This run uses the ASAP7 PDK with modified .lib files. The gates' delay, capacitance and power values were changed, so the results differ from those of the original ASAP7. The other PDK files (.lef, .gds, wire RC) are unchanged.

### src/rtl/jk_pkg.sv
// Shared types and helpers for the JK flip-flop bank controller.
package jk_pkg;

    typedef enum logic [1:0] {
        IDLE  = 2'd0,
        APPLY = 2'd1,
        DWELL = 2'd2
    } state_e;

    localparam logic [1:0] JK_HOLD = 2'b00;
    localparam logic [1:0] JK_CLR  = 2'b01;
    localparam logic [1:0] JK_SET  = 2'b10;
    localparam logic [1:0] JK_TOG  = 2'b11;

    function automatic logic jk_next(input logic q, input logic j, input logic k);
        logic nxt;
        case ({j, k})
            JK_HOLD: nxt = q;
            JK_CLR:  nxt = 1'b0;
            JK_SET:  nxt = 1'b1;
            default: nxt = ~q;
        endcase
        return nxt;
    endfunction

endpackage

### src/rtl/jk_bank_ctrl_rr_arbiter.sv
// Combinational round-robin arbiter: first set request at or after ptr_i, wrapping.
module rr_arbiter #(
    parameter int unsigned NREQ = 2,
    localparam int unsigned IW  = (NREQ > 1) ? $clog2(NREQ) : 1
) (
    input  logic [NREQ-1:0] req_i,
    input  logic [IW-1:0]   ptr_i,
    output logic [NREQ-1:0] gnt_o,
    output logic [IW-1:0]   idx_o
);

    logic [IW-1:0] cand;
    logic          found;

    always_comb begin
        gnt_o = '0;
        idx_o = '0;
        found = 1'b0;
        cand  = '0;
        for (int unsigned i = 0; i < NREQ; i++) begin
            cand = IW'((32'(ptr_i) + i) % NREQ);
            if (!found && req_i[cand]) begin
                found       = 1'b1;
                gnt_o[cand] = 1'b1;
                idx_o       = cand;
            end
        end
    end

endmodule

### src/rtl/jk_bank_ctrl.sv
// Arbitrated JK update sequencer for a shared flip-flop bank with post-update dwell lock.
module jk_bank_ctrl
    import jk_pkg::*;
#(
    parameter int unsigned WIDTH = 8,
    parameter int unsigned NREQ  = 2,
    parameter int unsigned DW    = 4,
    localparam int unsigned IW   = (NREQ > 1) ? $clog2(NREQ) : 1
) (
    input  logic                 clk,
    input  logic                 clr_n,
    input  logic [NREQ-1:0]      req_valid,
    output logic [NREQ-1:0]      req_ready,
    input  logic [NREQ*WIDTH-1:0] req_j,
    input  logic [NREQ*WIDTH-1:0] req_k,
    input  logic [NREQ*DW-1:0]   req_dwell,
    input  logic                 sync_clr,
    input  logic                 sync_preset,
    output logic [WIDTH-1:0]     q,
    output logic [WIDTH-1:0]     qbar,
    output logic                 busy,
    output logic                 done,
    output logic [IW-1:0]        done_id
);

    state_e           state_q, state_d;
    logic [IW-1:0]    rr_ptr_q, rr_ptr_d;
    logic [WIDTH-1:0] j_q, j_d, k_q, k_d;
    logic [DW-1:0]    dwell_q, dwell_d, cnt_q, cnt_d;
    logic [IW-1:0]    id_q, id_d;
    logic [WIDTH-1:0] bank_q, bank_d;
    logic             busy_q, busy_d;
    logic             done_q, done_d;
    logic [IW-1:0]    done_id_q, done_id_d;

    logic [NREQ-1:0]  gnt;
    logic [IW-1:0]    gnt_idx;

    rr_arbiter #(.NREQ(NREQ)) u_arb (
        .req_i (req_valid),
        .ptr_i (rr_ptr_q),
        .gnt_o (gnt),
        .idx_o (gnt_idx)
    );

    always_comb begin
        state_d   = state_q;
        rr_ptr_d  = rr_ptr_q;
        j_d       = j_q;
        k_d       = k_q;
        dwell_d   = dwell_q;
        cnt_d     = cnt_q;
        id_d      = id_q;
        bank_d    = bank_q;
        busy_d    = busy_q;
        done_d    = 1'b0;
        done_id_d = done_id_q;

        case (state_q)
            IDLE: begin
                if (|gnt) begin
                    j_d      = req_j[32'(gnt_idx) * WIDTH +: WIDTH];
                    k_d      = req_k[32'(gnt_idx) * WIDTH +: WIDTH];
                    dwell_d  = req_dwell[32'(gnt_idx) * DW +: DW];
                    id_d     = gnt_idx;
                    rr_ptr_d = IW'((32'(gnt_idx) + 1) % NREQ);
                    state_d  = APPLY;
                    busy_d   = 1'b1;
                end
            end
            APPLY: begin
                for (int unsigned b = 0; b < WIDTH; b++) begin
                    bank_d[b] = jk_next(bank_q[b], j_q[b], k_q[b]);
                end
                if (dwell_q != '0) begin
                    state_d = DWELL;
                    cnt_d   = dwell_q;
                end else begin
                    state_d   = IDLE;
                    busy_d    = 1'b0;
                    done_d    = 1'b1;
                    done_id_d = id_q;
                end
            end
            DWELL: begin
                cnt_d = cnt_q - DW'(1);
                if (cnt_q == DW'(1)) begin
                    state_d   = IDLE;
                    busy_d    = 1'b0;
                    done_d    = 1'b1;
                    done_id_d = id_q;
                end
            end
            default: begin
                state_d = IDLE;
                busy_d  = 1'b0;
            end
        endcase

        // Bank-wide overrides win over any JK update but leave sequencing untouched.
        if (sync_clr) begin
            bank_d = '0;
        end else if (sync_preset) begin
            bank_d = '1;
        end
    end

    always_ff @(posedge clk or negedge clr_n) begin
        if (!clr_n) begin
            state_q   <= IDLE;
            rr_ptr_q  <= '0;
            j_q       <= '0;
            k_q       <= '0;
            dwell_q   <= '0;
            cnt_q     <= '0;
            id_q      <= '0;
            bank_q    <= '0;
            busy_q    <= 1'b0;
            done_q    <= 1'b0;
            done_id_q <= '0;
        end else begin
            state_q   <= state_d;
            rr_ptr_q  <= rr_ptr_d;
            j_q       <= j_d;
            k_q       <= k_d;
            dwell_q   <= dwell_d;
            cnt_q     <= cnt_d;
            id_q      <= id_d;
            bank_q    <= bank_d;
            busy_q    <= busy_d;
            done_q    <= done_d;
            done_id_q <= done_id_d;
        end
    end

    assign req_ready = (clr_n && state_q == IDLE) ? gnt : '0;
    assign q         = bank_q;
    assign qbar      = ~bank_q;
    assign busy      = busy_q;
    assign done      = done_q;
    assign done_id   = done_id_q;

endmodule

### config.mk
export PLATFORM = asap7
export DESIGN_NAME = jk_bank_ctrl
export DESIGN_NICKNAME = d
export VERILOG_FILES = /design/src/rtl/jk_pkg.sv /design/src/rtl/jk_bank_ctrl_rr_arbiter.sv /design/src/rtl/jk_bank_ctrl.sv
export SDC_FILE = /design/constraint.sdc
export NUM_CORES = 1
export LEC_CHECK = 0
export ABC_AREA = 1
export BC_NLDM_LIB_FILES = /design/modified/asap7sc7p5t_AO_RVT_FF_nldm_211120.lib /design/modified/asap7sc7p5t_INVBUF_RVT_FF_nldm_220122.lib /design/modified/asap7sc7p5t_OA_RVT_FF_nldm_211120.lib /design/modified/asap7sc7p5t_SIMPLE_RVT_FF_nldm_211120.lib /design/modified/asap7sc7p5t_SEQ_RVT_FF_nldm_220123.lib
export BUFFER_PORTS_ARGS = -buffer_cell BUFx2_ASAP7_75t_R
export CORE_MARGIN = 1.2
export CORE_UTILIZATION = 60
export CORNER = BC
export CTS_CLUSTER_SIZE = 20
export DETAILED_ROUTE_END_ITERATION = 10
export PLACE_DENSITY = 0.95
export SYNTH_ARGS = -nofsm -noshare
export SYNTH_HDL_FRONTEND = slang
export SYNTH_HIERARCHICAL = 1
export SYNTH_MINIMUM_KEEP_SIZE = 0
export SYNTH_SLANG_ARGS = --single-unit
### constraint.sdc
# times in ps, capacitances in fF
create_clock -name clk -period 350 [get_ports clk]
set_input_delay 70 -clock clk [delete_from_list [all_inputs] [get_ports clk]]
set_output_delay 70 -clock clk [all_outputs]
set_load 2 [all_outputs]
### asap7_excerpts/config.mk
# Some lines of asap7/config.mk
# The design's config.mk overrides what is set with ?=.
export DONT_USE_CELLS          = *x1p*_ASAP7* *xp*_ASAP7*
export DONT_USE_CELLS          += SDF* ICG*
export PLACE_DENSITY ?= 0.60
export MIN_ROUTING_LAYER       ?= M2
export MIN_CLK_ROUTING_LAYER   ?= M4
export MAX_ROUTING_LAYER       ?= M7
### asap7_excerpts/tech.lef
# Some lines of asap7/lef/asap7_tech_1x_201209.lef
LAYER M2
  TYPE ROUTING ;
  DIRECTION HORIZONTAL ;
  WIDTH 0.018 ;
  PITCH 0.045 0.036 ;
END M2
LAYER M3
  TYPE ROUTING ;
  DIRECTION VERTICAL ;
  PITCH 0.036 ;
  WIDTH 0.018 ;
END M3
LAYER M4
  TYPE ROUTING ;
  DIRECTION HORIZONTAL ;
  PITCH 0.048 ;
  WIDTH 0.024 ;
END M4
LAYER M5
  TYPE ROUTING ;
  DIRECTION VERTICAL ;
  PITCH 0.048 ;
  WIDTH 0.024 ;
END M5
LAYER M6
  TYPE ROUTING ;
  DIRECTION HORIZONTAL ;
  PITCH 0.064 ;
  WIDTH 0.032 ;
END M6
LAYER M7
  TYPE ROUTING ;
  DIRECTION VERTICAL ;
  PITCH 0.064 ;
  WIDTH 0.032 ;
  TYPE ROUTING ;
  DIRECTION VERTICAL ;
END M7
# Some lines of asap7/lef/asap7sc7p5t_28_R_1x_220121a.lef
SITE asap7sc7p5t
  CLASS CORE ;
  SIZE 0.054 BY 0.270 ;
END asap7sc7p5t
### asap7_excerpts/setRC.tcl
# Some lines of asap7/setRC.tcl
# Resistance in kohm and capacitance in fF, per um of wire. Final timing uses extracted values instead.
set_layer_rc -layer M2 -resistance 4.62311E-02 -capacitance 1.84542E-01
set_layer_rc -layer M3 -resistance 3.63251E-02 -capacitance 1.53955E-01
set_layer_rc -layer M4 -resistance 2.03083E-02 -capacitance 1.89434E-01
set_layer_rc -layer M5 -resistance 1.93005E-02 -capacitance 1.71593E-01
set_layer_rc -layer M6 -resistance 1.18619E-02 -capacitance 1.76146E-01
set_layer_rc -layer M7 -resistance 1.25311E-02 -capacitance 1.47030E-01
set_wire_rc -signal -resistance 3.23151E-02 -capacitance 1.73323E-01
set_wire_rc -clock -resistance 5.13971E-02 -capacitance 1.44549E-01
### asap7_excerpts/modified/cells.lib
/* modified .lib (not the original values) */
/* An excerpt, not the whole library; the values are the modified ones that the flow read. It holds,
   for a selection of cell families, the type with the most instances after synthesis of run 1. Some
   cells of the worst setup path after synthesis of run 1 are included. Some of that path's arcs
   have their delay table, with only the index points near the path's slews and loads. The other
   tables are samples, cut to their first index points. All files have the units and conditions of
   the first. Other cells, attributes and tables are omitted. */
/* /design/modified/asap7sc7p5t_AO_RVT_FF_nldm_211120.lib (modified) */
library (asap7sc7p5t_AO_RVT_FF_nldm_211120) {
  delay_model : table_lookup;
  capacitive_load_unit (1,ff);
  leakage_power_unit : "1pW";
  time_unit : "1ps";
  voltage_unit : "1V";
  nom_voltage : 0.77;
  lu_table_template (delay_template_7x7_x1) {
    variable_1 : input_net_transition;
    variable_2 : total_output_net_capacitance;
  }
  cell (AOI21x1_ASAP7_75t_R) {
    area : 0.11664;
    leakage_power () {
      value : 155.93;
    }
    pin (Y) {
      direction : output;
      function : "(!A1 * !B) + (!A2 * !B)";
      timing () {
        related_pin : "A1";
        timing_sense : negative_unate;
        timing_type : combinational;
        cell_rise (delay_template_7x7_x1) {
          index_1 ("5, 10, 20");
          index_2 ("0.36, 0.72, 1.44");
          values ( \
            "7.22145, 8.47529, 10.8643", \
            "8.3591, 9.75299, 12.1834", \
            "9.9156, 11.5206, 14.3861" \
          );
        }
      }
    }
    pin (A1) {
      direction : input;
      capacitance : 1.2026;
    }
    pin (A2) {
      direction : input;
      capacitance : 1.05708;
    }
    pin (B) {
      direction : input;
      capacitance : 1.20437;
    }
  }
}
/* /design/modified/asap7sc7p5t_INVBUF_RVT_FF_nldm_220122.lib (modified) */
library (asap7sc7p5t_INVBUF_RVT_FF_nldm_211120) {
  lu_table_template (delay_template_7x7_x1) {
    variable_1 : input_net_transition;
    variable_2 : total_output_net_capacitance;
  }
  cell (BUFx2_ASAP7_75t_R) {
    area : 0.0729;
    leakage_power () {
      value : 103.505;
    }
    pin (Y) {
      direction : output;
      function : "A";
      timing () {
        related_pin : "A";
        timing_sense : positive_unate;
        timing_type : combinational;
        cell_rise (delay_template_7x7_x1) {
          index_1 ("5, 10, 20");
          index_2 ("1.44, 2.88, 5.76");
          values ( \
            "15.6563, 18.4779, 23.4812", \
            "17.5375, 20.3519, 25.3583", \
            "20.8714, 23.6682, 28.6619" \
          );
        }
      }
    }
    pin (A) {
      direction : input;
      capacitance : 0.427011;
    }
  }
  cell (INVx1_ASAP7_75t_R) {
    area : 0.04374;
    leakage_power () {
      value : 62.6231;
    }
    pin (Y) {
      direction : output;
      function : "!A";
      timing () {
        related_pin : "A";
        timing_sense : negative_unate;
        timing_type : combinational;
        cell_rise (delay_template_7x7_x1) {
          index_1 ("5, 10");
          index_2 ("0.72, 1.44");
          values ( \
            "4.47881, 6.18182", \
            "5.75337, 7.632" \
          );
        }
      }
    }
    pin (A) {
      direction : input;
      capacitance : 0.499113;
    }
  }
  cell (INVx2_ASAP7_75t_R) {
    area : 0.05832;
    pin (Y) {
      direction : output;
      function : "!A";
      timing () {
        related_pin : "A";
        timing_sense : negative_unate;
        timing_type : combinational;
        cell_rise (delay_template_7x7_x1) {
          index_1 ("5, 10");
          index_2 ("1.44, 2.88, 5.76");
          values ( \
            "4.25531, 5.94655, 9.31213", \
            "5.46138, 7.42046, 10.7274" \
          );
        }
      }
    }
    pin (A) {
      direction : input;
      capacitance : 0.963928;
    }
  }
}
/* /design/modified/asap7sc7p5t_OA_RVT_FF_nldm_211120.lib (modified) */
library (asap7sc7p5t_OA_RVT_FF_nldm_211120) {
  lu_table_template (delay_template_7x7_x1) {
    variable_1 : input_net_transition;
    variable_2 : total_output_net_capacitance;
  }
  power_lut_template (power_template_7x7_x1) {
    variable_1 : input_transition_time;
    variable_2 : total_output_net_capacitance;
  }
  cell (OAI21x1_ASAP7_75t_R) {
    area : 0.11664;
    leakage_power () {
      value : 179.486;
    }
    pin (Y) {
      direction : output;
      function : "(!A1 * !A2) + (!B)";
      timing () {
        related_pin : "A2";
        timing_sense : negative_unate;
        timing_type : combinational;
        cell_fall (delay_template_7x7_x1) {
          index_1 ("5, 10, 20");
          index_2 ("0.72, 1.44");
          values ( \
            "6.01789, 7.47278", \
            "6.89909, 8.45042", \
            "8.19825, 9.95112" \
          );
        }
      }
      internal_power () {
        related_pin : "B";
        when : "(!A1 * A2)";
        rise_power (power_template_7x7_x1) {
          index_1 ("5, 10");
          index_2 ("0.72, 1.44");
          values ( \
            "0.685946, 0.69921", \
            "0.670056, 0.678059" \
          );
        }
      }
    }
    pin (A1) {
      direction : input;
      capacitance : 0.892231;
    }
    pin (A2) {
      direction : input;
      capacitance : 0.776822;
    }
    pin (B) {
      direction : input;
      capacitance : 0.992801;
    }
  }
}
/* /design/modified/asap7sc7p5t_SIMPLE_RVT_FF_nldm_211120.lib (modified) */
library (asap7sc7p5t_SIMPLE_RVT_FF_nldm_250407) {
  lu_table_template (delay_template_7x7) {
    variable_1 : input_net_transition;
    variable_2 : total_output_net_capacitance;
  }
  power_lut_template (power_template_7x7) {
    variable_1 : input_transition_time;
    variable_2 : total_output_net_capacitance;
  }
  cell (AND2x2_ASAP7_75t_R) {
    area : 0.08748;
    cell_leakage_power : 83.1644;
    leakage_power () {
      value : 83.1644;
    }
    pin (Y) {
      direction : output;
      function : "(A * B)";
    }
    pin (A) {
      direction : input;
      capacitance : 0.492008;
    }
    pin (B) {
      direction : input;
      capacitance : 0.502;
    }
  }
  cell (AND3x1_ASAP7_75t_R) {
    area : 0.08748;
    pin (Y) {
      direction : output;
      function : "(A * B * C)";
      timing () {
        related_pin : "C";
        timing_sense : positive_unate;
        timing_type : combinational;
        cell_rise (delay_template_7x7) {
          index_1 ("5, 10, 20");
          index_2 ("1.44, 2.88");
          values ( \
            "25.6612, 31.449", \
            "26.5256, 32.3166", \
            "28.0951, 33.9017" \
          );
        }
      }
    }
    pin (A) {
      direction : input;
      capacitance : 0.56839;
    }
    pin (B) {
      direction : input;
      capacitance : 0.532829;
    }
    pin (C) {
      direction : input;
      capacitance : 0.561513;
    }
  }
  cell (NAND2x1_ASAP7_75t_R) {
    area : 0.08748;
    cell_leakage_power : 140.204;
    leakage_power () {
      value : 140.204;
    }
    pin (Y) {
      direction : output;
      function : "(!A) + (!B)";
      timing () {
        related_pin : "A";
        timing_sense : negative_unate;
        timing_type : combinational;
        cell_rise (delay_template_7x7) {
          index_1 ("5, 10");
          index_2 ("0.72, 1.44, 2.88");
          values ( \
            "10.0814, 12.6844, 17.7441", \
            "12.2122, 14.8307, 19.9248" \
          );
        }
      }
      internal_power () {
        related_pin : "B";
        rise_power (power_template_7x7) {
          index_1 ("5, 10");
          index_2 ("0.72, 1.44");
          values ( \
            "0.220143, 0.240688", \
            "0.200784, 0.218608" \
          );
        }
      }
    }
    pin (A) {
      direction : input;
      capacitance : 0.755286;
    }
    pin (B) {
      direction : input;
      capacitance : 0.756385;
    }
  }
  cell (NOR2x1_ASAP7_75t_R) {
    area : 0.08748;
    cell_leakage_power : 77.5252;
    leakage_power () {
      value : 77.5252;
    }
    pin (Y) {
      direction : output;
      function : "(!A * !B)";
      timing () {
        related_pin : "A";
        timing_sense : negative_unate;
        timing_type : combinational;
        cell_rise (delay_template_7x7) {
          index_1 ("5, 10");
          index_2 ("0.72, 1.44, 2.88");
          values ( \
            "7.07036, 9.03887, 12.889", \
            "8.34035, 10.3717, 14.2411" \
          );
        }
      }
    }
    pin (A) {
      direction : input;
      capacitance : 0.904235;
    }
    pin (B) {
      direction : input;
      capacitance : 0.916478;
    }
  }
  cell (OR2x6_ASAP7_75t_R) {
    area : 0.17496;
    cell_leakage_power : 263.865;
    leakage_power () {
      value : 263.865;
    }
    pin (Y) {
      direction : output;
      function : "(A) + (B)";
      timing () {
        related_pin : "A";
        timing_sense : positive_unate;
        timing_type : combinational;
        cell_rise (delay_template_7x7) {
          index_1 ("5, 10");
          index_2 ("2.88, 5.76, 11.52");
          values ( \
            "12.0896, 13.6326, 16.2244", \
            "13.358, 14.8976, 17.4923" \
          );
        }
      }
    }
    pin (A) {
      direction : input;
      capacitance : 0.901498;
    }
    pin (B) {
      direction : input;
      capacitance : 0.89765;
    }
  }
  cell (TIEHIx1_ASAP7_75t_R) {
    area : 0.04374;
    cell_leakage_power : 1.43564;
    leakage_power () {
      value : 1.43564;
    }
    pin (H) {
      direction : output;
      function : "1";
    }
  }
}
/* /design/modified/asap7sc7p5t_SEQ_RVT_FF_nldm_220123.lib (modified) */
library (asap7sc7p5t_SEQ_RVT_FF_nldm_220123) {
  lu_table_template (delay_template_7x7) {
    variable_1 : input_net_transition;
    variable_2 : total_output_net_capacitance;
  }
  power_lut_template (passive_power_template_7x1) {
    variable_1 : input_transition_time;
  }
  cell (DFFASRHQNx1_ASAP7_75t_R) {
    area : 0.37908;
    leakage_power () {
      value : 367.995;
    }
    pin (QN) {
      direction : output;
      function : "IQN";
      timing () {
        related_pin : "CLK";
        timing_sense : non_unate;
        timing_type : rising_edge;
        cell_rise (delay_template_7x7) {
          index_1 ("5, 10, 20");
          index_2 ("0.72, 1.44");
          values ( \
            "45.0716, 49.3805", \
            "46.92, 51.2412", \
            "50.2235, 54.5452" \
          );
        }
      }
    }
    pin (CLK) {
      direction : input;
      capacitance : 0.467931;
      internal_power () {
        when : "(!D * !RESETN * !SETN * !QN)";
        rise_power (passive_power_template_7x1) {
          index_1 ("5, 10");
          values ( \
            "0.43485, 0.428558" \
          );
        }
      }
    }
    pin (D) {
      direction : input;
      capacitance : 0.579789;
    }
    pin (RESETN) {
      direction : input;
      capacitance : 0.746705;
    }
    pin (SETN) {
      direction : input;
      capacitance : 1.08295;
    }
    ff (IQN,IQNN) {
      clear : "!SETN";
      clocked_on : "CLK";
      next_state : "!D";
      preset : "!RESETN";
    }
  }
}
The following results are with the modified .lib, not the original.
======== Use of the excerpt's cells after synthesis of run 1 ========
cells by type
  cell                           count  total area (um2)
  OAI21x1                        54     6.299
  INVx1                          50     2.187
  NAND2x1                        40     3.499
  DFFASRHQNx1                    39     14.784
  NOR2x1                         25     2.187
  AOI21x1                        22     2.566
  AND2x2                         20     1.750
  INVx2                          12     0.700
  BUFx2                          5      0.364
  AND3x1                         2      0.175
  OR2x6                          1      0.175
  TIEHIx1                        1      0.044
  types not in the excerpt (12)  50     5.890
  total                          321    40.620

======== Cell delays on the worst setup path before layout of run 1 ========
No wires, ideal clock.
launch
  kind .................................... input to output
  input arrival ........................... 70.0 ps
arcs
  cell     timing arc  transitions   input transition (ps)  output load (fF)  cell delay (ps)
  INVx1    A -> Y      fall -> rise  0.0                    0.78              3.3
  OAI21x1  A2 -> Y     rise -> fall  4.7                    0.96              6.5
  INVx2    A -> Y      fall -> rise  8.7                    1.78              5.6
  BUFx2    A -> Y      rise -> rise  6.7                    1.48              16.4
  AND3x1   C -> Y      rise -> rise  9.4                    2.00              28.7
at the end point
  arrival time ............................ 130.4 ps
  data required time ...................... 280.0 ps
  path slack .............................. 149.6 ps

The following results are with the modified .lib, not the original.
==> metrics.md, run 1 <==
| Metric | Value |
|---|---|
| RSZ-0062 raised after global routing | `false` |
| Number of I/O pins | `67` |
| Period utilization | `77.0%` |
| Leak | `38.7 nW` |
| Total negative slack | `0 ps` |
| Final Critical Period | `270 ps` |
| Count of cell types in the netlist | `24` |
| Least-Margin Pin Slew | `102 ps` |
| Starting DRT DRC Count | `54` |
| Hold slack | `32.3 ps` |
| GP Congestion | `0.573` |
| Sink count of the clock tree | `39` |
| # setup viols final | `0` |
| Drt drc | `0` |
| Diodes inserted | `0` |
| Htree depth | `2` |
| Synth top area share | `36.4%` |
| Std cell rows | `29` |
| Cell Area, Placed | `47.5 µm²` |
| Pins Over Slew Limit | `0` |
| Post-Syn Instances | `321` |
| Area growth from synthesis to layout | `18.6%` |
| Chip Width | `10.6 µm` |
| Num CTS Buffers | `5` |
| Nets | `467` |
| Resized Gates After CTS | `0` |
| Setup WS pre-CTS | `104 ps` |
| Routed len/inst | `1.54 µm` |
| Worst Path Required | `280 ps` |
| Post-layout utilization of the core | `75.4%` |
| Total wire length | `739 µm` |
| Slew margin rel. | `68.2%` |
| Final hold vios | `0` |
| Via/cell ratio | `5.91` |
| M4 WL | `78 µm` |
| Storage cell area | `14.8 µm²` |
| Core area | `63.8 µm²` |
| Largest net degree at the start of global routing | `45` |
| Via count | `2,838` |
| Count leader, synth | `OAI21x1` |
| Hold_buf cts | `0` |
| Async set or reset register ratio after synthesis | `100%` |
| Die extent in y | `10.6 µm` |
| Crit end category | `output port` |
| Peak fanout along the critical path | `4` |
| Worst VDD drop | `5.03 mV` |
| Avg Synthesized Cell Area | `0.127 µm²` |
| Synth top area cells | `DFFASRHQNx1 36%, OAI21x1 16%, NAND2x1 8.6%` |
| Multi-input logic area | `20.5 µm²` |
| Ratio of cells with drive above 1 in the final layout | `31.0%` |
| Vias in the first global route | `2,847` |
| I/O Buffers | `66` |
| First-pass GRT wire length | `1260 µm` |
| Status | `finished, final reports clean` |
| Synth cell count leaders | `54 x OAI21x1, 50 x INVx1, 40 x NAND2x1, 39 x DFFASRHQNx1, 25 x NOR2x1` |
| Yosys reg bits | `39` |
| Setup Skew | `4.41 ps` |
| Starting Density | `63.6%` |
| Max Clock Freq | `3710 MHz` |
| Final Instance Area | `48.2 µm²` |
| Crit Path Class | `reg -> out` |
| WP data arrival | `200 ps` |
| Setup Buffers After CTS | `0` |
| Register area share after synthesis | `36.4%` |
| Worst Setup Start Kind | `flip-flop` |
| Clock tree buffer depth | `2` |
| Pre-antenna DRT Iters | `4` |
| Clk pin slew, worst setup/hold paths | `36 ps` |
| Worst min path class | `in -> reg` |
| ANT nets after route | `0` |
| Syn. warnings | `33` |
| GR Util All Layers | `8.65%` |
| Clk root buf | `BUFx2` |
| Final worst slack | `80.4 ps` |
| Synthesized area | `40.6 µm²` |
| Dpl hpwl | `587 µm` |
| Fillcell total | `318` |
| DRT M2 WL | `242 µm` |
| GRT overflow | `0` |
| Max-cap violations | `0` |
| PD cells | `22,200 nW/µm²` |
| Synth area leader | `DFFASRHQNx1` |
| DIE AREA | `113 µm²` |
| Worst skew pair latency | `48 ps` |
| Ys flop type | `DFFASRHQNx1` |
| CTS tree | `built` |
| M3 Routed Length | `377 µm` |
## critical path, stage by stage, from the launching register on
cell and delay [ps]:
DFFASRHQNx1 72, NAND2x1 22, INVx1 14, AND3x1 25
BUFx2 19
## state kept, by name, summed over array words and instances, names as in the netlist
name,count
j_q,8
k_q,8
state_q,2
cnt_q,4
busy,1
rr_ptr_q,1
dwell_q,4
q,8
done_id,1
id_q,1
done,1
## layout by cell type, fill, tap and decap left out, types with 2 or more instances in the layout
master,count
BUFx2,71
OAI21x1,54
INVx1,50
NAND2x1,40
DFFASRHQNx1,39
TIEHIx1,39
NOR2x1,25
AOI21x1,22
AND2x2,20
AO21x1,17
INVx2,12
NAND2x2,9
INVx6,8
NOR2x2,3
AND3x1,2
NOR3x1,2
INVx4,2
BUFx3,2
## final timing paths
path                                        start  cells after the start  slack (ps)            endpoint
max                        state_q[0]$_DFFE_PN0P_                      4          80        req_ready[1]
min                                      req_k[3]                      3          32  k_q[3]$_DFFE_PN0P_
max reg2reg                  rr_ptr_q$_DFFE_PN0P_                      7         120  j_q[5]$_DFFE_PN0P_
min reg2reg                      busy$_DFFE_PN0P_                      1          43    busy$_DFFE_PN0P_
max in group asynchronous                   clr_n                      2         275      done$_DFF_PN0_
min in group asynchronous                   clr_n                      2          45  j_q[7]$_DFFE_PN0P_
## layer usage
layer	GRT usage [%]	share of wire (%)	vias to the layer above
M1	-	-	1136
M2	18.3	33	1496
M3	17.8	51	168
M4	2.56	11	38
M5	3.40	5.4	0
M6	0	0	0
M7	0	0	-
## final cells by class
type	instances	area share (%)
Tie cell	39	3.54
Sequential cell	39	30.7
Multi-Input combinational cell	197	42.5
Timing Repair Buffer	68	10.4
Inverter	71	8.08
Tap cell	58	3.51
Clock inverter	3	0.575
Clock buffer	5	0.757
## where the power goes
| group | internal, mW | switching [mW] | leakage, nW | total [mW] |
|---|---|---|---|---|
| registers | 0.353 | 0.0707 | 8.56 | 0.424 |
| logic | 0.248 | 0.311 | 29.5 | 0.559 |
| clock network | 0.0280 | 0.0589 | 0.666 | 0.0869 |
| total | 0.629 | 0.440 | 38.7 | 1.07 |
## cell families after synthesis
kind of cell	count (synthesis)	share of synthesized area (%)
other cells	1	0.108
simple gates	104	24.9
flops	39	36.4
compound gates	93	25.5
buf+inv	84	13.1
## through the flow
stage | total power [mW] | instances
global placement | 0.976 | 472
detailed placement | 0.988 | 472
global route | 1.11 | 480
floorplan | 0.919 | 359
CTS | 1.07 | 480
finish | 1.07 | 480
Note: power is estimated with default switching activity, not from simulation.
==> run 2: changes to the inputs <==
- ABC_AREA: 1 -> 0
- CORE_UTILIZATION: 60 -> 54
- PLACE_DENSITY: 0.95 -> 0.92
- clock period: 350 -> 260 ps (I/O delays scaled with it)
The following results are with the modified .lib, not the original.
==> run 2 against run 1 <==
Effect of this change:
- clock skew is 0.68 ps lower
- sequential power is 31% higher
- sequential share of layout area rose by 6.6 points
- count of clock-buffer cells in the layout is the same
- largest cell class is now registers
==> metrics.md, run 2 <==
| Metric | Value |
|---|---|
| Worst skew pair latency | `46 ps (-2 ps)` |
| Synth cell count leaders | `47 x INVx1, 39 x DFFASRHQNx1, 23 x AOI21x1, 23 x NAND2x1, 22 x OA211x2` |
| Diodes inserted | `0 (unchanged)` |
| Avg Synthesized Cell Area | `0.138 µm² (+8.9%)` |
| Worst Setup Start Kind | `flip-flop` |
| M3 Routed Length | `327 µm (-13%)` |
| Multi-input logic area | `13.5 µm² (-34%)` |
| Total wire length | `648 µm (-12%)` |
| Synthesized area | `32.0 µm² (-21%)` |
| Storage cell area | `14.8 µm² (unchanged)` |
| Via count | `2,417 (-15%)` |
| I/O Buffers | `66 (unchanged)` |
| Syn. warnings | `33 (unchanged)` |
| Setup Skew | `3.73 ps (-0.676 ps)` |
| Vias in the first global route | `2,242 (-21%)` |
| Drt drc | `0 (unchanged)` |
| Max Clock Freq | `4110 MHz` |
| Slowest CP cell | `DFFASRHQNx1` |
| Crit Path Class | `reg -> out` |
| Resized Gates After CTS | `0 (unchanged)` |
| # setup viols final | `0 (unchanged)` |
| Synth area leader | `DFFASRHQNx1` |
| Most frequent cells in the layout | `72 x BUFx2, 48 x INVx1, 39 x DFFASRHQNx1, 39 x TIEHIx1` |
| Fillcell total | `289 (-9.1%)` |
| Dpl hpwl | `529 µm (-9.8%)` |
| Routed len/inst | `1.66 µm (+7.9%)` |
| Period utilization | `93.6%` |
| Largest net degree at the start of global routing | `38 (-16%)` |
| WP data arrival | `191 ps (-8 ps)` |
| Die extent in y | `10.1 µm (-5.0%)` |
| Nets | `381 (-18%)` |
| Slew margin rel. | `71.6% (+3.4 points)` |
| Peak fanout along the critical path | `8 (+4)` |
| GRT overflow | `0 (unchanged)` |
| Final hold vios | `0 (unchanged)` |
| Synth top area share | `46.3% (+9.9 points)` |
| Ratio of cells with drive above 1 in the final layout | `38.4% (+7.4 points)` |
| Starting Density | `57.6% (-6.0 points)` |
| Clk pin slew, worst setup/hold paths | `29 ps (-8 ps)` |
| Core area | `55.5 µm² (-13%)` |
| Yosys reg bits | `39 (unchanged)` |
| Pins Over Slew Limit | `0 (unchanged)` |
| Worst Path Required | `208 ps (-72 ps)` |
| Worst path top cell family by delay | `flip-flops` |
| ANT nets after route | `0 (unchanged)` |
| Setup Buffers After CTS | `0 (unchanged)` |
| Worst min path class | `in -> async` |
| Worst VDD drop | `6.06 mV (+21%)` |
| Count of cell types in the netlist | `29 (+21%)` |
| Leak | `30.6 nW (-21%)` |
| M4 WL | `78 µm (unchanged)` |
| Starting DRT DRC Count | `10 (-81%)` |
| Number of I/O pins | `67 (unchanged)` |
| Area growth from synthesis to layout | `24.2%` |
| Hold slack | `6.99 ps (-25.3 ps)` |
| Ys flop type | `DFFASRHQNx1` |
| PD cells | `30,000 nW/µm² (+35%)` |
| Commonest non-fill, non-tap cell in the layout | `BUFx2` |
| DRT M2 WL | `206 µm (-15%)` |
| First-pass GRT wire length | `1030 µm (-18%)` |
| Async set or reset register ratio after synthesis | `100% (unchanged)` |
| DIE AREA | `102 µm² (-9.8%)` |
| GR Util All Layers | `8.04% (-0.61 points)` |
| Buffers and inverters on the worst path | `1 (-1)` |
| Count leader, synth | `INVx1` |
| GP Congestion | `0.583 (+1.7%)` |
| CTS tree | `built` |
| Crit end category | `output port` |
| Total negative slack | `0 ps (unchanged)` |
| Crit path cell chain | `AND2x4 -> AND3x1 -> BUFx2` |
| Post-Syn Instances | `232 (-28%)` |
| Clk root buf | `BUFx2` |
| Chip Width | `10.1 µm (-5.0%)` |
| Std cell rows | `27 (-6.9%)` |
| CP peak stage delay | `75 ps (+3 ps)` |
| Num CTS Buffers | `5 (unchanged)` |
| Status | `finished, final reports clean` |
| Sink count of the clock tree | `39 (unchanged)` |
| RSZ-0062 raised after global routing | `false` |
| Max-cap violations | `0 (unchanged)` |
| Final Critical Period | `243 ps` |
| Register area share after synthesis | `46.3% (+9.9 points)` |
| Pre-antenna DRT Iters | `4 (unchanged)` |
| Clock tree buffer depth | `2 (unchanged)` |
| Least-Margin Pin Slew | `90.9 ps (-10.9 ps)` |
| Via/cell ratio | `6.20 (+4.8%)` |
| Synth top area cells | `DFFASRHQNx1 46%, AOI21x1 8.4%, OA211x2 8.0%` |
| Htree depth | `2 (unchanged)` |
==> run 2: cell count changes after synthesis, sizes merged, moves of 5 or more <==
cell,previous run,this run
NAND2,49,23
OA211,0,22
INV,71,50
AND2,20,5
NOR2,28,3
OR4,0,5
AO21,17,7
OAI21,54,2
AND3,2,9
OA21,0,17
==> run 2: cells by family after synthesis <==
kind of cell	share of synthesized area, %
compound gates	27.3
xor+xnor	0.502
buf+inv	11.3
flops	46.3
other cells	0.137
simple gates	14.5
==> run 2: report_power, final <==
group / internal, mW / switching [mW]
Clock: 0.0297 / 0.0683
Combinational: 0.293 / 0.247
Sequential: 0.473 / 0.0813
==> run 2: through the flow <==
step | std cells | instance area [µm²] | total power, mW | setup slack [ps] | utilization, %
after floorplan | 270 | 33.6 | 1.05 | 59.9 | -
after global placement | 381 | 39.1 | 1.09 | 51.9 | 70.4
after detailed placement | 381 | 39.1 | 1.10 | 47.3 | 70.4
after CTS | 390 | 39.7 | 1.19 | 14.9 | 71.5
after global routing | 390 | 39.7 | 1.23 | 9.26 | 71.5
final | 390 | 39.7 | 1.19 | 16.6 | 71.5
==> run 2: layout make-up <==
type / instances / share of cell area [%]
Clock buffer: 5 / 0.918
Clock inverter: 3 / 0.404
Inverter: 50 / 5.69
Multi-Input combinational cell: 128 / 34.1
Sequential cell: 39 / 37.3
Tap cell: 54 / 3.97
Tie cell: 39 / 4.30
Timing Repair Buffer: 72 / 13.4
==> run 2: path summary, 6_finish.rpt <==
kind | start | endpoint | cells after the start | slack (ps)
setup / recovery | state_q[0]$_DFFE_PN0P_ | req_ready[1] | 3 | 17
hold / removal | clr_n | id_q$_DFFE_PN0P_ | 2 | 7
setup reg to reg | rr_ptr_q$_DFFE_PN0P_ | k_q[3]$_DFFE_PN0P_ | 6 | 45
hold reg to reg | busy$_DFFE_PN0P_ | busy$_DFFE_PN0P_ | 1 | 47
max in group asynchronous | clr_n | state_q[0]$_DFFE_PN0P_ | 3 | 185
min in group clk | sync_preset | q[1]$_DFFE_PN0P_ | 2 | 26
==> run 2: worst register-to-register path: stages (launching register included) <==
cell	delay [ps]
DFFASRHQNx1	59
INVx1	12
OA21x2	25
BUFx3	39
NAND2x1	24
OA211x2	30
AOI21x1	11
==> run 2: timing repair <==
item | in CTS | in global routing
endpoints found under the hold margin | 2 | 0
endpoints found under the setup margin | 0 | 0
hold buffers | 1 | 0
==> run 2: routing by layer <==
layer / vias up / share of wire [%] / global-route usage [%]
M7: - / 0 / 0
M6: 0 / 0 / 0
M5: 0 / 5.6 / 3.56
M4: 44 / 12 / 2.98
M3: 185 / 50 / 16.5
M2: 1256 / 32 / 16.3
M1: 932 / - / -
